[config.mk]
export PLATFORM = asap7
export DESIGN_NAME = seven_segment_capture
export DESIGN_NICKNAME = d
export VERILOG_FILES = /design/src/rtl/seven_segment_capture.sv
export SDC_FILE = /design/constraint.sdc
export NUM_CORES = 1
export LEC_CHECK = 0
export BUFFER_PORTS_ARGS = -buffer_cell BUFx2_ASAP7_75t_R
export CORE_MARGIN = 1
export CORE_UTILIZATION = 27
export CORNER = WC
export DETAILED_ROUTE_END_ITERATION = 12
export GPL_TIMING_DRIVEN = 0
export PLACE_DENSITY_LB_ADDON = 0.3
export SLEW_MARGIN = 20
export SYNTH_ARGS = -nofsm -noshare
export SYNTH_HDL_FRONTEND = slang
export SYNTH_SLANG_ARGS = --single-unit
[constraint.sdc]
# times in ps, capacitances in fF
create_clock -name clk -period 1207 [get_ports clk]
set_input_delay 241.4 -clock clk [delete_from_list [all_inputs] [get_ports clk]]
set_output_delay 241.4 -clock clk [all_outputs]
set_load 5 [all_outputs]
[src/rtl/seven_segment_capture.sv]
// Receive side of a multiplexed active-low seven-segment bus: waits for each digit's
// anode/segment pair to settle, then decodes it into a per-digit code, DP flag and error flag.
module seven_segment_capture #(
    parameter int NUM_DIGITS       = 4,
    parameter int STABLE_CYCLES    = 4,
    parameter int ANODE_ACTIVE_LOW = 1,
    localparam int IDX_W           = (NUM_DIGITS > 1) ? $clog2(NUM_DIGITS) : 1
) (
    input  logic                    clk,
    input  logic                    rst,
    input  logic [NUM_DIGITS-1:0]   i_an,
    input  logic [7:0]              i_seg,
    input  logic                    i_clr_err,
    output logic [4*NUM_DIGITS-1:0] o_digit_val,
    output logic [NUM_DIGITS-1:0]   o_dp_val,
    output logic                    o_upd_valid,
    output logic [IDX_W-1:0]        o_upd_idx,
    output logic                    o_frame_done,
    output logic                    o_err_sticky
);

    localparam int CNT_W = $clog2(STABLE_CYCLES + 1);

    typedef enum logic [1:0] {
        S_IDLE,
        S_SETTLE,
        S_CAPTURED
    } state_t;

    state_t                  r_state;
    state_t                  w_state_next;
    logic [NUM_DIGITS-1:0]   r_an;
    logic [7:0]              r_seg;
    logic [CNT_W-1:0]        r_cnt;
    logic [CNT_W-1:0]        w_cnt_next;
    logic [NUM_DIGITS-1:0]   r_lat_an;
    logic [NUM_DIGITS-1:0]   w_lat_an_next;
    logic [7:0]              r_lat_seg;
    logic [7:0]              w_lat_seg_next;
    logic [IDX_W-1:0]        r_idx;
    logic [IDX_W-1:0]        w_idx_next;
    logic [IDX_W-1:0]        w_an_idx;
    logic                    w_an_onehot;
    logic                    w_an_none;
    logic                    w_reeval;
    logic                    w_write;
    logic                    w_multi_err;
    logic                    w_err_set;
    logic [3:0]              w_code;
    logic                    w_illegal;
    logic                    r_upd_valid;
    logic [IDX_W-1:0]        r_upd_idx;
    logic                    r_frame_done;
    logic                    r_err_sticky;

    // Input stage; anodes normalised so that 1 always means "selected".
    always_ff @(posedge clk or posedge rst) begin
        if (rst) begin
            r_an  <= '0;
            r_seg <= 8'hFF;
        end else begin
            r_an  <= (ANODE_ACTIVE_LOW != 0) ? ~i_an : i_an;
            r_seg <= i_seg;
        end
    end

    assign w_an_onehot = $onehot(r_an);
    assign w_an_none   = (r_an == '0);

    always_comb begin
        w_an_idx = '0;
        for (int i = 0; i < NUM_DIGITS; i++) begin
            if (r_an[i]) begin
                w_an_idx = IDX_W'(i);
            end
        end
    end

    always_comb begin
        w_code    = 4'hD;
        w_illegal = 1'b0;
        case (r_lat_seg[6:0])
            7'b1000000: w_code = 4'h0;
            7'b1111001: w_code = 4'h1;
            7'b0100100: w_code = 4'h2;
            7'b0110000: w_code = 4'h3;
            7'b0011001: w_code = 4'h4;
            7'b0010010: w_code = 4'h5;
            7'b0000010: w_code = 4'h6;
            7'b1111000: w_code = 4'h7;
            7'b0000000: w_code = 4'h8;
            7'b0010000: w_code = 4'h9;
            7'b1010101: w_code = 4'hE;
            7'b1111111: w_code = 4'hF;
            default:    w_illegal = 1'b1;
        endcase
    end

    always_ff @(posedge clk or posedge rst) begin
        if (rst) begin
            r_state   <= S_IDLE;
            r_cnt     <= '0;
            r_lat_an  <= '0;
            r_lat_seg <= 8'hFF;
            r_idx     <= '0;
        end else begin
            r_state   <= w_state_next;
            r_cnt     <= w_cnt_next;
            r_lat_an  <= w_lat_an_next;
            r_lat_seg <= w_lat_seg_next;
            r_idx     <= w_idx_next;
        end
    end

    always_comb begin
        w_state_next   = r_state;
        w_cnt_next     = r_cnt;
        w_lat_an_next  = r_lat_an;
        w_lat_seg_next = r_lat_seg;
        w_idx_next     = r_idx;
        w_reeval       = 1'b0;
        w_write        = 1'b0;
        w_multi_err    = 1'b0;
        case (r_state)
            S_IDLE: begin
                w_reeval = 1'b1;
            end
            S_SETTLE: begin
                if ((r_an != r_lat_an) || (r_seg != r_lat_seg)) begin
                    w_reeval = 1'b1;
                end else if (r_cnt == CNT_W'(STABLE_CYCLES)) begin
                    w_write      = 1'b1;
                    w_state_next = S_CAPTURED;
                end else begin
                    w_cnt_next = r_cnt + CNT_W'(1);
                end
            end
            S_CAPTURED: begin
                if (r_an != r_lat_an) begin
                    w_reeval = 1'b1;
                end else if (r_seg != r_lat_seg) begin
                    w_state_next   = S_SETTLE;
                    w_cnt_next     = CNT_W'(1);
                    w_lat_seg_next = r_seg;
                end
            end
            default: begin
                w_state_next = S_IDLE;
                w_cnt_next   = '0;
            end
        endcase
        // Fresh look at the bus, shared by every state that sees the anodes move.
        if (w_reeval) begin
            if (w_an_onehot) begin
                w_state_next   = S_SETTLE;
                w_cnt_next     = CNT_W'(1);
                w_lat_an_next  = r_an;
                w_lat_seg_next = r_seg;
                w_idx_next     = w_an_idx;
            end else begin
                w_state_next = S_IDLE;
                w_cnt_next   = '0;
                w_multi_err  = !w_an_none;
            end
        end
    end

    assign w_err_set = w_multi_err | (w_write & w_illegal);

    always_ff @(posedge clk or posedge rst) begin
        if (rst) begin
            r_upd_valid  <= 1'b0;
            r_upd_idx    <= '0;
            r_frame_done <= 1'b0;
            r_err_sticky <= 1'b0;
        end else begin
            r_upd_valid  <= w_write;
            r_frame_done <= w_write && (r_idx == IDX_W'(NUM_DIGITS - 1));
            if (w_write) begin
                r_upd_idx <= r_idx;
            end
            if (w_err_set) begin
                r_err_sticky <= 1'b1;
            end else if (i_clr_err) begin
                r_err_sticky <= 1'b0;
            end
        end
    end

    generate
        for (genvar gi = 0; gi < NUM_DIGITS; gi++) begin : g_slot
            logic [3:0] r_digit;
            logic       r_dp;

            always_ff @(posedge clk or posedge rst) begin
                if (rst) begin
                    r_digit <= 4'hF;
                    r_dp    <= 1'b0;
                end else if (w_write && (r_idx == IDX_W'(gi))) begin
                    r_digit <= w_code;
                    r_dp    <= ~r_lat_seg[7];
                end
            end

            assign o_digit_val[4*gi +: 4] = r_digit;
            assign o_dp_val[gi]           = r_dp;
        end
    endgenerate

    assign o_upd_valid  = r_upd_valid;
    assign o_upd_idx    = r_upd_idx;
    assign o_frame_done = r_frame_done;
    assign o_err_sticky = r_err_sticky;

endmodule

### Yosys cells after proc, flatten, opt, wreduce, memory -nomap -nowiden

Index checks and enable logic that the tools add are counted.

| storage, ports and cells | value |
|---|---|
| bits in registers | 56 |
| input bits | 15 |
| output and inout port bits | 25 |
| logic and storage cells | 102 |

| operators by class | value |
|---|---|
| $add $sub $neg | 4 |
| eq/ne operators | 26 |
| mux-type cells | 34 |
| bitwise gates (word level) | 4 |
| reductions and logical operators | 15 |

Operators with widths:

| cell | number |
|---|---|
| one-hot mux 4 bit (12 select lines) | 1 |
| 2-to-1 mux 8 bit | 5 |
| equality test 7 bit, second input constant | 5 |
| equality test 7 x 5 -> 1 bit, second input constant | 3 |
| 2-to-1 mux 3 bit | 5 |
| != test 3 bit, second input constant | 5 |
| equality test 7 x 6 -> 1 bit, second input constant | 2 |
| 2-to-1 mux 2 bit | 7 |
| 2-to-1 mux 1 bit | 13 |
| OR reduction 12 bit | 1 |
| AND reduction 5 bit | 2 |
| one-hot mux 3 bit (3 select lines) | 1 |
| != test 8 bit | 1 |
| equality test 7 x 2 -> 1 bit, second input constant | 1 |
| zero test 7 bit | 1 |
| equality test 2 bit, second input constant | 3 |
| one-hot mux 2 bit (3 select lines) | 1 |
| adder 1 x 1 -> 2 bit | 2 |
| equality test 2 x 1 -> 1 bit, second input constant | 2 |
| logical AND 1 bit | 4 |
| zero test 2 bit | 2 |
| zero test 4 bit | 1 |
| != test 4 bit | 1 |
| inverter 4 bit | 1 |
| other kinds (13) | 13 |

### Logic depth before layout (Yosys ltp)

| depth | value |
|---|---|
| word-level depth | 7 |
| gate-level depth with buffers | 9 |
| mapped depth without buffers | 6 |

### Worst setup path after synthesis

OpenSTA, ideal clock, no wires.

| timing path | value |
|---|---|
| path type | flip-flop to flip-flop |
| from | register r_lat_seg[0] |
| to | register g_slot[2].r_dp |
| arrival time | 487.8 ps |
| required time | 1172.5 ps |
| setup slack | 684.8 ps |
| stages on the path, launching flop included | 9 |
| clock period less this slack | 522.2 ps |
| path through | DFFASRHQNx1 XOR2x2 OR4x1 OR5x1 BUFx6f OR3x1 BUFx6f NAND2x1 OA21x2 |

| on the way | value |
|---|---|
| cells in the longest elaborated chain, start to end | 5 |

RTL lines:

| element | RTL line | source |
|---|---|---|
| from (decl) | 38 | `logic [7:0] r_lat_seg;` |
| from (signal assigned) | 110 | `r_lat_seg <= w_lat_seg_next;` |
| != test 8 bit | 129 | `if ((r_an != r_lat_an) \|\| (r_seg != r_lat_seg)) begin` |
| logical OR 1 bit | 129 |  |
| 2-to-1 mux 1 bit | 129 |  |
| 2-to-1 mux 1 bit | 124 | `case (r_state)` |
| logical AND 1 bit | 199 | `end else if (w_write && (r_idx == IDX_W'(gi))) begin` |
| to (signal assigned) | 201 | `r_dp <= ~r_lat_seg[7];` |
| to (decl) | 193 | `logic r_dp;` |

No other way between the ends.
A chain may end at the register's enable or synchronous reset.

### Final worst setup path

| timing path | value |
|---|---|
| from | register r_lat_seg[0] |
| to | register g_slot[0].r_dp |

| on the way | value |
|---|---|
| cells in the longest elaborated chain, start to end | 5 |

RTL lines:

| element | RTL line |
|---|---|
| != test 8 bit | 129 |
| logical OR 1 bit | 129 |
| 2-to-1 mux 1 bit | 129 |
| 2-to-1 mux 1 bit | 124 |
| logical AND 1 bit | 199 |
| to (signal assigned) | 201 |
| to (decl) | 193 |

No other way between the ends.

==> qor.yml <==
run_status:
  status: "finished clean"
synthesis:
  avgSynthCellArea_um2: 0.147
  synthTopCellsByArea: "DFFASRHQNx1 (48%), OA21x2 (8.1%), NAND2x1 (7.4%), INVx1 (4.8%), XOR2x2 (3.6%)"
  yosysSeqAreaShare_pct: 48.2
  ys_warn_count: 1
  syn_area_um2: 44.0
  yosysTopAreaCell: "DFFASRHQNx1"
  synth_top_area_share_pct: 48.2
  ys_types: 32
  ys_ff_latch: 56
  synth_cells: 299
floorplanning:
  die_x_um: 14.8
  fp.dieH_um: 14.8
  core_area_um2: 162
  io_pins: 40
  die_area_um2: 218
  rows: 47
  start_util_pct: 27.2
setup_path:
  crit_chain: "XOR2x2 > OR4x1 > OR5x1 > BUFx6f > OR3x1 > BUFx6f > NAND2x1 > OA21x2"
  cp_num_buf_inv: 2
  crit_arrival_ps: 618
  crit_type: "reg -> reg"
  crit_fanout: 10
  r2r_slack_ps: 649
  cp_slowest_cell: "DFFASRHQNx1"
  slowest_delay_ps: 135
  reg2regPathDepth: 8
  critPathCaptureType: "flip-flop"
  critPathRequiredTime_ps: 1267
  r2r-start: "r_lat_seg[0]"
  cp-start-kind: "flip-flop"
  cp_common_cell: "BUFx6f"
  reg2reg_to: "g_slot[0].r_dp"
  cpLargestDelayFamily: "simple AND/OR/NAND/NOR gates"
clock_network:
  clk_path_buf_depth: 2
  clkLatencyLatePin_ps: 88
  clkSinkCount: 56
  cts.htree.levels: 2
  clkTransAtPathRegs_ps: 49
  cts_setup_buffers: 0
  cts_buffers: 5
  cts_tree: "done"
  cts_hold_buffers: 0
  cts-root-buf: "BUFx4"
  cts_resized: 0
finish:
  nNetsFinal: 417
  design_area_um2: 53.4
  drive_above_1_share_pct: 35.0
  syn_to_final_growth_pct: 21.2
  antennaDiodeCount: 0
drt:
  vias_per_cell: 5.66
  ant_nets: 0
  wl_um: 746
  routedWlPerCell_um: 1.50
  dr_total_vias: 2813
  initialDrtViolationCount: 25
  route.detailed.drc: 0
  drt_first_pass_iters: 4
power_and_ir_drop:
  p_leak_nw: 569
  ir_worst_vdd_uv: 489
  powerDensity_nw_per_um2: 1560
sta:
  rsz0062_at_grt: "false"
  fin_crit_sh_pct: 46.2
  max-slew-margin-rel_pct: 63.8
  setup_viol: 0
  final_hold_viol_count: 0
  min_period_ps: 558
  skew_ps: 7.38
  setup_tns_ps: 0
  slew_violations: 0
  worstMarginPinSlew_ps: 116
  clock.fmax_mhz: 1790
  whs_ps: 94.3
worst_hold_path:
  min_path_type: "reg -> reg"
  holdPathEnd: "r_idx[0]"
  hp-start: "r_idx[0]"
  hold_path_depth: 1
global_routing:
  grt_pass1_wl_mm: 1.20
  globalRoute.totalOverflow: 0
  grt_pass1_vias: 2556
  grt.total_usage_pct: 4.28
  grt_max_degree: 27
placement:
  hpwl_um: 570
  numPortBuffers: 39
  place.gp.congestion: 0.538
  place_area_um2: 52.6
run:
  maxCapViolCount: 0
## cells by family (layout without fill, tap and decap cells)
family	count (synthesis)	in the layout	synth area share, %
xor+xnor	19	19	7.05
compound gates	60	60	14.5
buf+inv	69	118	10.0
flops	56	56	48.2
simple gates	93	93	19.8
other cells	1	56	0.0993
fa+ha+maj	1	1	0.298
## stage by stage
stage / util (%) / cells / total power, mW / setup WS (ps)
2_1_floorplan: - / 354 / 0.0593 / 536
3_3_place_gp: 32.2 / 487 / 0.0623 / 399
3_5_place_dp: 32.5 / 489 / 0.0630 / 657
4_1_cts: 33.0 / 497 / 0.0844 / 650
5_1_grt: 33.0 / 497 / 0.0871 / 637
6_report: 33.0 / 497 / 0.0835 / 649
## report_power, final
part           internal [mW]  total, mW  leakage, nW  switching (mW)
combinational         0.0124     0.0249          433          0.0121
sequential            0.0337     0.0371          123         0.00331
clock                0.00708     0.0214         12.8          0.0144
## area by class of cell
| cell class | instances | area, um^2 |
|---|---|---|
| fill | 790 | 108 |
| sequential | 56 | 21.2 |
| multi-input combinational | 173 | 18.4 |
| timing repair buffer | 41 | 3.37 |
| tap | 94 | 2.74 |
| tie | 56 | 2.45 |
| buffer | 21 | 2.30 |
| inverter | 48 | 2.14 |
| clock buffer | 5 | 0.510 |
| clock inverter | 3 | 0.277 |
## worst register-to-register path, stage by stage (launching register included)
cell	delay, ps
DFFASRHQNx1	135
XOR2x2	60
OR4x1	78
OR5x1	84
BUFx6f	37
OR3x1	50
BUFx6f	36
NAND2x1	19
OA21x2	34
## cell usage after synthesis, drive strengths merged
cell       number
XNOR2           5
AND4            4
NOR3            2
OAI22           1
DFFASRHQN      56
AND5            1
AO22            1
OA31            1
NAND3           1
NAND2          37
OA33            1
AOI211          1
OR3            12
TIEHI           1
OA211           2
AOI21           7
XOR2           14
BUF            21
OR2             2
INV            48
AO21           11
AND2           12
OR4             8
OR5             5
OA21           35
MAJ             1
AND3            9
## sequential cells by signal, summed over array words and instances, names as in the netlist
name	count
o_err_sticky	1
r_seg	8
r_idx	2
o_upd_valid	1
o_frame_done	1
r_cnt	3
r_an	4
r_lat_an	4
o_upd_idx	2
g_slot.r_dp	4
r_state	2
g_slot.r_digit	16
r_lat_seg	8
## layer usage
metal  track usage [%]  wire (um)  share of wire, %  vias to the layer above
M6                   0          0                 0                        0
M1                   -          -                 -                     1105
M5                1.40         24               3.2                        0
M4                1.29         55               7.4                       24
M7                   0          0                 0                        -
M3                8.57        364                49                      120
M2                9.64        300                40                     1564
## cell usage in the layout, fill, tap and decap left out, types with 2 or more instances in the layout
master	instances
BUFx3	2
BUFx4f	2
OA21x2	35
BUFx4	5
BUFx6f	9
AND2x2	12
AND3x1	9
DFFASRHQNx1	56
OA211x2	2
XOR2x2	10
XNOR2x2	5
BUFx2	47
TIEHIx1	56
AOI21x1	7
OR3x1	12
BUFx12f	2
OR5x1	4
INVx4	2
AO21x1	11
NAND2x1	37
INVx1	47
NOR3x1	2
OR2x2	2
OR4x1	8
AND4x1	4
XOR2x1	4
## how the worst max path moves through the flow
stage | startpoint | endpoint | slack (ps) | cells past startpoint
after detailed placement | r_lat_seg[0] | g_slot[0].r_digit[1] | 657 | 8
after floorplan | rst | g_slot[0].r_digit[0] | 536 | 1
after global placement | rst | r_seg[6] | 399 | 2
final | r_lat_seg[0] | g_slot[0].r_dp | 649 | 8
after global routing | r_lat_seg[0] | g_slot[0].r_dp | 637 | 8
after CTS | r_lat_seg[0] | g_slot[0].r_dp | 650 | 8
(Power assumes the default switching activity.)
